[src/rtl/multicycle_controller.sv]
// Main control FSM for the multicycle MIPS-style CPU: sequences fetch/decode/execute/memory/write-back
// and drives every datapath select and enable, plus alu_op one cycle ahead for the registered ALU control.
module multicycle_controller (
   input  logic       clk,
   input  logic       rst_n,
   input  logic [5:0] i_opcode,
   input  logic       i_zero,
   input  logic       i_mem_ready,
   output logic       o_mem_read,
   output logic       o_mem_write,
   output logic       o_iord,
   output logic       o_ir_write,
   output logic       o_pc_en,
   output logic [1:0] o_pc_src,
   output logic       o_alu_src_a,
   output logic [1:0] o_alu_src_b,
   output logic [1:0] o_alu_op,
   output logic       o_reg_dst,
   output logic       o_mem_to_reg,
   output logic       o_reg_write,
   output logic       o_illegal,
   output logic [3:0] o_state
);

   typedef enum logic [3:0] {
      S_INIT     = 4'd0,
      S_FETCH    = 4'd1,
      S_DECODE   = 4'd2,
      S_EXEC_R   = 4'd3,
      S_WB_R     = 4'd4,
      S_EXEC_I   = 4'd5,
      S_WB_I     = 4'd6,
      S_MEM_ADDR = 4'd7,
      S_MEM_RD   = 4'd8,
      S_WB_MEM   = 4'd9,
      S_MEM_WR   = 4'd10,
      S_BRANCH   = 4'd11,
      S_JUMP     = 4'd12,
      S_HALT     = 4'd15
   } state_t;

   localparam logic [5:0] OP_RTYPE = 6'b000000;
   localparam logic [5:0] OP_ADDI  = 6'b000001;
   localparam logic [5:0] OP_SLTI  = 6'b000010;
   localparam logic [5:0] OP_LW    = 6'b000011;
   localparam logic [5:0] OP_SW    = 6'b000100;
   localparam logic [5:0] OP_BEQ   = 6'b000101;
   localparam logic [5:0] OP_J     = 6'b000110;

   localparam logic [1:0] ALU_RTYPE = 2'b00;
   localparam logic [1:0] ALU_ADD   = 2'b01;
   localparam logic [1:0] ALU_SUB   = 2'b10;
   localparam logic [1:0] ALU_SLT   = 2'b11;

   state_t r_state;
   state_t w_next_state;

   // Unknown opcodes land in HALT, which only reset can leave.
   function automatic state_t decode_target(input logic [5:0] op);
      case (op)
         OP_RTYPE:         decode_target = S_EXEC_R;
         OP_ADDI, OP_SLTI: decode_target = S_EXEC_I;
         OP_LW, OP_SW:     decode_target = S_MEM_ADDR;
         OP_BEQ:           decode_target = S_BRANCH;
         OP_J:             decode_target = S_JUMP;
         default:          decode_target = S_HALT;
      endcase
   endfunction

   // State register
   always_ff @(posedge clk or negedge rst_n) begin
      if (!rst_n) begin
         r_state <= S_INIT;
      end else begin
         r_state <= w_next_state;
      end
   end

   // Next-state logic
   always_comb begin
      w_next_state = S_INIT;
      case (r_state)
         S_INIT:     w_next_state = S_FETCH;
         S_FETCH:    w_next_state = i_mem_ready ? S_DECODE : S_FETCH;
         S_DECODE:   w_next_state = decode_target(i_opcode);
         S_EXEC_R:   w_next_state = S_WB_R;
         S_WB_R:     w_next_state = S_FETCH;
         S_EXEC_I:   w_next_state = S_WB_I;
         S_WB_I:     w_next_state = S_FETCH;
         S_MEM_ADDR: begin
            if (i_opcode == OP_LW) begin
               w_next_state = S_MEM_RD;
            end else if (i_opcode == OP_SW) begin
               w_next_state = S_MEM_WR;
            end else begin
               w_next_state = S_HALT;
            end
         end
         S_MEM_RD:   w_next_state = i_mem_ready ? S_WB_MEM : S_MEM_RD;
         S_WB_MEM:   w_next_state = S_FETCH;
         S_MEM_WR:   w_next_state = i_mem_ready ? S_FETCH : S_MEM_WR;
         S_BRANCH:   w_next_state = S_FETCH;
         S_JUMP:     w_next_state = S_FETCH;
         S_HALT:     w_next_state = S_HALT;
         default:    w_next_state = S_INIT;
      endcase
   end

   // Datapath controls decoded from the current state; ir_write/pc_en also follow mem_ready/zero
   always_comb begin
      o_mem_read   = 1'b0;
      o_mem_write  = 1'b0;
      o_iord       = 1'b0;
      o_ir_write   = 1'b0;
      o_pc_en      = 1'b0;
      o_pc_src     = 2'b00;
      o_alu_src_a  = 1'b0;
      o_alu_src_b  = 2'b00;
      o_reg_dst    = 1'b0;
      o_mem_to_reg = 1'b0;
      o_reg_write  = 1'b0;
      o_illegal    = 1'b0;
      case (r_state)
         S_FETCH: begin
            o_mem_read  = 1'b1;
            o_alu_src_b = 2'b01;
            o_ir_write  = i_mem_ready;
            o_pc_en     = i_mem_ready;
         end
         S_DECODE: begin
            o_alu_src_b = 2'b11;
         end
         S_EXEC_R: begin
            o_alu_src_a = 1'b1;
         end
         S_WB_R: begin
            o_reg_dst   = 1'b1;
            o_reg_write = 1'b1;
         end
         S_EXEC_I, S_MEM_ADDR: begin
            o_alu_src_a = 1'b1;
            o_alu_src_b = 2'b10;
         end
         S_WB_I: begin
            o_reg_write = 1'b1;
         end
         S_MEM_RD: begin
            o_mem_read = 1'b1;
            o_iord     = 1'b1;
         end
         S_WB_MEM: begin
            o_mem_to_reg = 1'b1;
            o_reg_write  = 1'b1;
         end
         S_MEM_WR: begin
            o_mem_write = 1'b1;
            o_iord      = 1'b1;
         end
         S_BRANCH: begin
            o_alu_src_a = 1'b1;
            o_pc_src    = 2'b01;
            o_pc_en     = i_zero;
         end
         S_JUMP: begin
            o_pc_src = 2'b10;
            o_pc_en  = 1'b1;
         end
         S_HALT: begin
            o_illegal = 1'b1;
         end
         default: begin
            o_illegal = 1'b0;
         end
      endcase
   end

   // alu_op keys off the next state because the ALU control unit adds a register stage
   always_comb begin
      o_alu_op = ALU_ADD;
      case (w_next_state)
         S_EXEC_R: o_alu_op = ALU_RTYPE;
         S_EXEC_I: o_alu_op = (i_opcode == OP_SLTI) ? ALU_SLT : ALU_ADD;
         S_BRANCH: o_alu_op = ALU_SUB;
         default:  o_alu_op = ALU_ADD;
      endcase
   end

   assign o_state = r_state;

endmodule

[config.mk]
export PLATFORM = ihp-sg13g2
export DESIGN_NAME = multicycle_controller
export DESIGN_NICKNAME = d
export VERILOG_FILES = /design/src/rtl/multicycle_controller.sv
export SDC_FILE = /design/constraint.sdc
export NUM_CORES = 1
export LEC_CHECK = 0
export BUFFER_PORTS_ARGS = -buffer_cell sg13g2_buf_4
export CORE_AREA = 20 20 83 86
export DETAILED_ROUTE_END_ITERATION = 6
export DIE_AREA = 0 0 103 106
export PLACE_DENSITY = 0.43
export SYNTH_ARGS = -nofsm -noshare
export SYNTH_HDL_FRONTEND = slang
export SYNTH_SLANG_ARGS = --single-unit
[constraint.sdc]
create_clock -name clk -period 1.65 [get_ports clk]
set_clock_uncertainty 0.05 [all_clocks]
set_input_delay 0.165 -clock clk [delete_from_list [all_inputs] [get_ports clk]]
set_output_delay 0.165 -clock clk [all_outputs]
set_load 0.01 [all_outputs]
==> results.md, run 1 <==
- WL/cell: 23.6 µm
- Max-cap violations: 0
- Setup_tns: 0 ps
- GR Overflow Total: 0
- Initial Util: 25.0%
- Synthesis-to-finish area growth: 48.6%
- Dpl hpwl: 2480 µm
- Final hold vios: 0
- Share of layout cells above drive strength 1: between 20% and 30%
- RR Endpoint: o_state[0]$_DFF_PN0_
- Number of synthesis warnings: 1
- Area of the multi-input gates: between 600 and 700 µm²
- Status: finished, final reports clean
- GR Util All Layers: between 3 and 4%
- Post-Syn Area: between 900 and 1000 µm²
- Worst-path cell chain: buf_1 -> and2_1 -> mux2_1 -> a22oi_1 -> and2_1 -> or3_1 -> a21oi_2 -> buf_4
- Critical path's top delay family: simple AND/OR/NAND/NOR gates
- Crit-path slowest cell: dfrbpq_1
- Die width: 103 µm
- Worst endpoint required time: 1430 ps
- Final wirelength: 2830 µm
- N_taps: 0
- R2R setup slack: 500 ps
- Top-area cell type share of the netlist area: slightly above 20%
- Max-fanout violation count: 0
- Max FFs per register: 4
- Mapped Avg Cell Area: approximately 11 µm²
- Slew headroom: around 92%
- Hold Path Class: in -> async
- Max Fanout on Critical Path: 7
- Post-synthesis sequential area ratio: slightly above 20%
- Clock Path Buffers: 2
- Cts hold-fix bufs: 0
- Peak VDD IR: 11.7 mV
- Post-Synthesis Cells: 86
- Port Buf Inserts: 29
- Crit path buf inv count: 2
- # diodes: 0
- Vias in the first global route: 684
- Flops & latches, synth: 4
- Postcts setup bufs: 0
- Cell repeated most along the worst path: and2_1
- Nets: 132
- Worst-Margin Slew: approximately 190 ps
- Minimum clock period: approximately 1500 ps
- Leakage: 154 nW
- Clk pin slew, worst setup/hold paths: ~30 ps
- Root Driver: buf_2
- Clock buffer count from CTS: 3
- Die height: around 110 µm
- Antenna violations before repair: 0
- TritonRoute pass-1 iters: 4
- Pwr dens: just under 700 nW/µm²
- Placed insts: roughly 120
- Clock latency on the worst-skew pair: around 130 ps
- Synth area leader: dfrbpq_1
- IO Pins: 30
- Kind of critical path: reg -> out
- Area of the core: between 3000 and 4000 µm²
- Syn nets: 96
- Worst Path Arrival: 1280 ps
- Max Slew Vio Count: 0
- Synth area leaders: dfrbpq_1 21%, nor2_1 9.2%, o21ai_1 8.6%
- CTS H-tree depth: 1
- Highest Clock Rate: ~670 MHz
- Post_cts resized: 0
- Final ANT Viol Nets: 0
- Vias after detailed routing: about 650
- DR DRC count: 0
- Fillers: roughly 270
- Reg2Reg Depth: 6
- # rows: 16
- First-pass GRT wire length: 4490 µm
- Worst r2r src: o_state[1]$_DFF_PN0_
- Final RePlAce weighted congestion: approximately 0.51
- Largest stage delay, worst path: ~240 ps
- Initial DRC Count: 45
- Most common cell in the synthesized netlist: nor2_1
- Yosys cell types: 23
- Critical Path Source Type: flop
- Via density: 5.38
- Finished Layout Cells: 120
- Die area: about 11000 µm²
- FF/Latch Area: 196 µm²
- RSZ-0062 raised after global routing: false
- Largest net degree at the start of global routing: 9
- Clk sinks: 4
- Synth Flop Type: dfrbpq_1
- Hold slack final: approximately 170 ps
- Top post-synthesis cells by count: 12 x nor2_1, 9 x o21ai_1, 7 x nand2b_1, 6 x inv_1, 6 x nand3_1
- Final setup viols: 0
- CP endpoint kind: output port
- Final period util: between 90 and 100%
- CTS tree: done
worst max-delay path by stage:
stage	from	to	cells past startpoint
global placement	i_opcode[4]	o_alu_op[1]	8
floorplan	o_state[1]$_DFF_PN0_	o_alu_op[1]	7
finish	o_state[2]$_DFF_PN0_	o_alu_op[1]	8
CTS	o_state[2]$_DFF_PN0_	o_alu_op[1]	8
global route	o_state[1]$_DFF_PN0_	o_alu_op[0]	8
detailed placement	i_opcode[4]	o_alu_op[1]	8
cell type report:
type	count	share of cell area [%]
inverters	6	2.33
clock buffers	3	1.94
flip-flops and latches	4	14.0
multi-input cells	71	48.1
repair buffers	36	33.7
kinds of logic after synthesis:
| group | after synthesis | synth area share [%] |
|---|---|---|
| AND/OR/NAND/NOR | 51 | 48.2 |
| multiplexers | 2 | 3.84 |
| AO/OA/AOI/OAI | 16 | 16.3 |
| XOR/XNOR | 2 | 3.07 |
| buffers and inverters | 11 | 7.87 |
| flip-flops | 4 | 20.7 |
where the power goes:
| group | switching (mW) | total (mW) | internal (mW) |
|---|---|---|---|
| combinational | 0.322 | 0.652 | 0.330 |
| clock | 0.0208 | 0.0563 | 0.0353 |
| sequential | 0.0420 | 0.236 | 0.194 |
| total | 0.385 | 0.944 | 0.559 |
routing by layer:
metal | track usage (%) | up-vias | wire length [µm]
Metal5 | 0 | - | 0
Metal1 | - | 363 | -
Metal3 | 5.23 | 10 | 1230
Metal4 | 0 | 0 | 44
Metal2 | 10.2 | 272 | 1550
per-stage QoR:
step	util [%]	area (µm²)	worst slack, ps	total power, mW
after floorplan	-	945	450	0.590
after global placement	36.5	1380	146	0.911
after detailed placement	36.5	1380	172	0.900
after CTS	37.2	1400	140	0.960
after global routing	37.2	1400	23.1	1.03
final	37.2	1400	150	0.944
cell usage in the layout, fill, tap and decap left out:
cell type / count
nor3_1: 5
and2_1: 3
nand3b_1: 1
buf_4: 29
buf_1: 6
nor2b_1: 4
nand2b_1: 7
or2_1: 3
mux2_1: 2
buf_2: 4
xor2_1: 1
o21ai_1: 9
nor3_2: 1
nand2_1: 4
or3_1: 1
nor2_1: 12
xnor2_1: 1
inv_1: 6
dfrbpq_1: 4
a22oi_1: 2
a21oi_2: 1
a21oi_1: 4
nand3_1: 6
nand4_1: 4
Note: power is estimated with default switching activity, not from simulation.
==> run 2: changes to the inputs <==
--- a/config.mk
+++ b/config.mk
@@ -7,6 +7,7 @@
 export LEC_CHECK = 0
 export BUFFER_PORTS_ARGS = -buffer_cell sg13g2_buf_4
 export CORE_AREA = 20 20 83 86
+export CTS_CLUSTER_SIZE = 6
 export DETAILED_ROUTE_END_ITERATION = 6
 export DIE_AREA = 0 0 103 106
 export PLACE_DENSITY = 0.43
==> constraint.sdc (replaced) <==
create_clock -name clk -period 1.65 [get_ports clk]
set_clock_uncertainty 0.05 [all_clocks]
set_input_delay 0.495 -clock clk [delete_from_list [all_inputs] [get_ports clk]]
set_output_delay 0.495 -clock clk [all_outputs]
set_load 0.01 [all_outputs]
==> results.md, run 2 (synthesis gave the netlist of run 1 again) <==
- Status: complete, but fails checks
- Failing checks: negative setup slack
- CTS H-tree depth: 1 (unchanged)
- Final setup viols: 3 (+3)
- Initial DRC Count: 28 (-38%)
- Clk pin slew, worst setup/hold paths: 30 ps (about the same)
- First-pass GRT wire length: 5140 µm (+14%)
- Switch share: 38.4% (-2.4 points)
- CTS tree: done
- TritonRoute pass-1 iters: 4 (unchanged)
- Max FFs per register: 4 (unchanged)
- GR Util All Layers: 4.25% (+0.58 points)
- N_taps: 0 (unchanged)
- Die area: 10900 µm² (unchanged)
- Net switching power: 0.459 mW (+19%)
- Clock latency on the worst-skew pair: 130 ps (about the same)
- Pre-CTS setup slack: -273 ps (-446 ps)
- Via density: 4.86 (-9.7%)
- Final wirelength: 3140 µm (+11%)
- Vias after detailed routing: 777 (+20%)
- Worst-Margin Slew: 166 ps (-26.8 ps)
- Clock power frac: 4.8% (-1.2 points)
- Final RePlAce weighted congestion: 0.510 (+0.63%)
- Highest Clock Rate: 524 MHz (-21%)
- Area of the core: 3770 µm² (unchanged)
- Vias in the first global route: 826 (+21%)
- Worst setup margin: -258 ps (-408 ps)
- Max Fanout on Critical Path: 3 (-4)
- Commonest non-fill, non-tap cell in the layout: buf_1
- Leakage: 134 nW (-13%)
- Slew headroom: 93.4% (+1.1 points)
- Critical Path Source Type: input pin
- Largest net degree at the start of global routing: 9 (unchanged)
- Die height: 106 µm (unchanged)
- Placed insts: 144 (+23%)
- Finished Layout Cells: 160 (+33%)
- Setup_tns: -611 ps (-611 ps)
- Pwr dens: 668 nW/µm² (-0.70%)
- Nets: 172 (+30%)
- Hold Path Class: in -> async
- Clock buffer count from CTS: 3 (unchanged)
- Final hold vios: 0 (unchanged)
- Worst endpoint required time: 1100 ps (-330 ps)
- WL/cell: 19.6 µm (-17%)
- Antenna violations before repair: 0 (unchanged)
- CP endpoint kind: output port
- Worst Path Arrival: 1360 ps (+80 ps)
- Synthesis-to-finish area growth: 89.8%
- Clock Path Buffers: 2 (unchanged)
- Initial Util: 25.0% (unchanged)
- Minimum clock period: 1910 ps (+408 ps)
- Root Driver: buf_2
- Kind of critical path: in -> out
- Max-fanout violation count: 0 (unchanged)
- Final ANT Viol Nets: 0 (unchanged)
- Peak VDD IR: 4.18 mV (-64%)
- Clk sinks: 4 (unchanged)
- Max-cap violations: 0 (unchanged)
- Share of layout cells above drive strength 1: 27.5% (-1.7 points)
- DR DRC count: 0 (unchanged)
- IO Pins: 30 (unchanged)
- GR Overflow Total: 0 (unchanged)
- Max Slew Vio Count: 0 (unchanged)
- Comb pwr share: 75.3% (+6.2 points)
- Most frequent cells in the layout: 41 x buf_1, 26 x buf_4, 12 x nor2_1
- Final period util: 116% (+25 points)
- RSZ-0062 raised after global routing: true
- Port Buf Inserts: 29 (unchanged)
- Dpl hpwl: 2600 µm (+4.9%)
- Die width: 103 µm (unchanged)
- # diodes: 0 (unchanged)
- # rows: 16 (unchanged)
- Int Power: 0.738 mW (+32%)
- Sequential Power Share: 19.9% (-5.1 points)
run 2: cell types whose count changed in the layout (fill, tap and decap cells not counted), sizes merged:
cell,delta
buf,+40
run 2: cell type report:
type	count	area, µm²
repair buffers	76	851
fillers	252	1980
flip-flops and latches	4	198
inverters	6	34.5
multi-input cells	71	684
clock buffers	3	27.2
run 2: final timing paths:
path / startpoint / to / slack, ps / depth (start not counted)
min in group clk: o_state[1]$_DFF_PN0_ / o_state[1]$_DFF_PN0_ / 570 / 4
setup reg to reg: o_state[1]$_DFF_PN0_ / o_state[0]$_DFF_PN0_ / 10 / 15
max in group asynchronous: rst_n / o_state[1]$_DFF_PN0_ / 1030 / 1
hold / removal: rst_n / o_state[2]$_DFF_PN0_ / 500 / 1
setup / recovery: i_opcode[3] / o_alu_op[1] / -260 / 8
hold reg to reg: o_state[1]$_DFF_PN0_ / o_state[1]$_DFF_PN0_ / 570 / 4
run 2: per-layer routing:
metal	share of wire (%)	wire (µm)	vias up	GRT usage, %
Metal5	0	0	-	0
Metal4	0.41	13	0	0
Metal3	40	1250	6	5.63
Metal2	60	1880	324	12.4
Metal1	-	-	447	-
run 2: metrics by stage:
stage | util (%) | power [mW] | hold slack [ps] | cell area, µm²
floorplan | - | 0.589 | 427 | 945
global placement | 42.5 | 1.02 | 558 | 1610
detailed placement | 42.5 | 1.02 | 548 | 1610
CTS | 45.9 | 1.16 | 496 | 1730
global route | 47.5 | 1.31 | 490 | 1790
finish | 47.5 | 1.20 | 497 | 1790
run 2: worst max-delay path, cell delays in order:
cell	delay (ps)
buf_16	60
nor3_2	120
nand4_1	160
a22oi_1	110
nand3_1	100
or3_1	160
a21oi_2	80
buf_8	90
run 2: repair_timing:
action / in CTS / in global routing
gates resized for setup: 2 / 9
pin swaps: 10 / 3
setup endpoints to repair: 2 / 4
setup buffers: 12 / 2
hold buffers: 0 / 0
run 2: power groups by stage:
stage	registers [mW]	clock network, mW	logic (mW)
floorplan	0.223	0	0.366
global route	0.246	0.0637	1.00
finish	0.239	0.0573	0.902
CTS	0.238	0.0586	0.864
global placement	0.239	0	0.778
detailed placement	0.239	0	0.779
==> run 3: changes to the inputs <==
--- a/config.mk
+++ b/config.mk
@@ -11,6 +11,7 @@
 export DETAILED_ROUTE_END_ITERATION = 6
 export DIE_AREA = 0 0 103 106
 export PLACE_DENSITY = 0.43
+export SLEW_MARGIN = 5
 export SYNTH_ARGS = -nofsm -noshare
 export SYNTH_HDL_FRONTEND = slang
 export SYNTH_SLANG_ARGS = --single-unit
==> constraint.sdc (replaced) <==
create_clock -name clk -period 1.65 [get_ports clk]
set_clock_uncertainty 0.05 [all_clocks]
set_input_delay 0.495 -clock clk [delete_from_list [all_inputs] [get_ports clk]]
set_output_delay 0.495 -clock clk [all_outputs]
set_load 0.05 [all_outputs]
==> results.md, run 3 (synthesis gave the netlist of run 1 again) <==
- Hold Path Class: in -> async
- Clock latency on the worst-skew pair: 130 ps (about the same)
- Hold slack final: 498 ps (+1.89 ps)
- GR Overflow Total: 0 (unchanged)
- CTS H-tree depth: 1 (unchanged)
- Area of the core: 3770 µm² (unchanged)
- Max-cap violations: 0 (unchanged)
- Dpl hpwl: 2600 µm (about the same)
- RR Endpoint: o_state[2]$_DFF_PN0_
- Highest Clock Rate: 504 MHz (-3.8%)
- Final period util: 120% (+4.5 points)
- Final RePlAce weighted congestion: 0.513 (+0.67%)
- Sequential Power Share: 16.0% (-3.9 points)
- Pwr dens: 822 nW/µm² (+23%)
- Root Driver: buf_2
- # rows: 16 (unchanged)
- Failing checks: negative setup slack
- # diodes: 0 (unchanged)
- Final hold vios: 0 (unchanged)
- DR DRC count: 0 (unchanged)
- Most frequent cells in the layout: 39 x buf_1, 25 x buf_4, 11 x nor2_1, 11 x buf_2, 9 x o21ai_1
- Pre-CTS setup slack: -322 ps (-48.7 ps)
- Comb pwr share: 80.2% (+4.9 points)
- Clock buffer count from CTS: 3 (unchanged)
- Die area: 10900 µm² (unchanged)
- Final ANT Viol Nets: 0 (unchanged)
- Setup_tns: -812 ps (-202 ps)
- Net switching power: 0.720 mW (+57%)
- Max-fanout violation count: 0 (unchanged)
- Int Power: 0.784 mW (+6.2%)
- Leakage: 131 nW (-2.6%)
- Vias after detailed routing: 805 (+3.6%)
- Worst setup margin: -332 ps (-74.5 ps)
- Critical Path Source Type: input pin
- Initial DRC Count: 49 (+75%)
- Max FFs per register: 4 (unchanged)
- CTS tree: done
- Clock Path Buffers: 2 (unchanged)
- Via density: 5.00 (+3.0%)
- R2R setup slack: -60 ps (-70 ps)
- Share of layout cells above drive strength 1: 32.3% (+4.8 points)
- Finished Layout Cells: 161 (+0.63%)
- CP endpoint kind: output port
- Max Slew Vio Count: 0 (unchanged)
- Reg2Reg Depth: 18 (+3)
- Cts hold-fix bufs: 0 (unchanged)
- Placed insts: 145 (+0.69%)
- Clk pin slew, worst setup/hold paths: 30 ps (about the same)
- Antenna violations before repair: 0 (unchanged)
- Worst endpoint required time: 1100 ps (about the same)
- RSZ-0062 raised after global routing: true
- Minimum clock period: 1980 ps (+74.5 ps)
- Final Power: 1.50 mW (+26%)
- Kind of critical path: in -> out
- Die height: 106 µm (unchanged)
- First-pass GRT wire length: 5390 µm (+4.9%)
- Port Buf Inserts: 29 (unchanged)
- Worst Path Arrival: 1440 ps (+80 ps)
- Clock power frac: 3.8% (-1.0 points)
- WL/cell: 19.6 µm (-0.46%)
- Commonest non-fill, non-tap cell in the layout: buf_1
- GR Util All Layers: 4.42% (+0.17 points)
- Clk sinks: 4 (unchanged)
- Max Fanout on Critical Path: 4 (+1)
- Final setup viols: 3 (unchanged)
- Slew headroom: 92.9% (-0.46 points)
- Status: complete, but fails checks
- Worst r2r src: o_state[1]$_DFF_PN0_
- N_taps: 0 (unchanged)
- Initial Util: 25.0% (unchanged)
- Final wirelength: 3150 µm (+0.16%)
- Synthesis-to-finish area growth: 93.5%
- IO Pins: 30 (unchanged)
- Worst-Margin Slew: 177 ps (+11.5 ps)
- TritonRoute pass-1 iters: 4 (unchanged)
- Vias in the first global route: 873 (+5.7%)
- Largest net degree at the start of global routing: 9 (unchanged)
- Switch share: 47.8% (+9.5 points)
- Die width: 103 µm (unchanged)
- Nets: 173 (+0.58%)
- Peak VDD IR: 3.58 mV (-14%)
-- run 3: cell types whose count changed in the layout (fill, tap and decap cells not counted), sizes merged --
cell / previous run / this run
buf: 79 / 80
-- run 3: area by class of cell --
cell class,count,area [µm²]
Clock buffer,3,27.2
Fill cell,260,1950
Timing Repair Buffer,77,858
Inverter,6,32.7
Multi-Input combinational cell,71,711
Sequential cell,4,200
-- run 3: worst max-delay path by stage --
stage,cells past startpoint,to,start
after floorplan,6,o_alu_op[1],i_opcode[3]
final,9,o_alu_op[1],i_opcode[3]
after detailed placement,8,o_alu_op[1],i_opcode[3]
after CTS,8,o_alu_op[1],i_opcode[4]
after global placement,9,o_alu_op[1],i_opcode[3]
after global routing,10,o_alu_op[1],i_opcode[3]
-- run 3: critical path, stage by stage --
cell     delay, ps
buf_16          60
nor3_2         130
nand4_1        150
buf_1          100
a22oi_1         70
nand3_1        100
or3_1          160
a21oi_2         80
buf_8          100
-- run 3: power by group through the flow --
stage          logic (mW)  clock network, mW  registers, mW
6_report             1.21             0.0576          0.240
3_3_place_gp         1.04                  0          0.239
2_1_floorplan       0.578                  0          0.280
3_5_place_dp         1.04                  0          0.240
5_1_grt              1.33             0.0621          0.251
4_1_cts              1.18             0.0578          0.239
-- run 3: timing repair --
| action | in CTS | in global routing |
|---|---|---|
| pin swaps | 6 | 8 |
| resized for setup | 5 | 9 |
| setup endpoints to repair | 2 | 4 |
| setup buffers | 12 | 2 |
-- run 3: metal layers --
metal,routed length [µm],track usage (%),vias to the layer above
Metal1,-,-,446
Metal2,1770,12.8,351
Metal3,1330,5.96,8
Metal4,52,0,0
Metal5,0,0,-
-- run 3: through the flow --
step / area [µm²] / util (%)
after floorplan: 980 / -
after global placement: 1630 / 43.3
after detailed placement: 1630 / 43.3
after CTS: 1780 / 47.1
after global routing: 1830 / 48.5
final: 1830 / 48.5
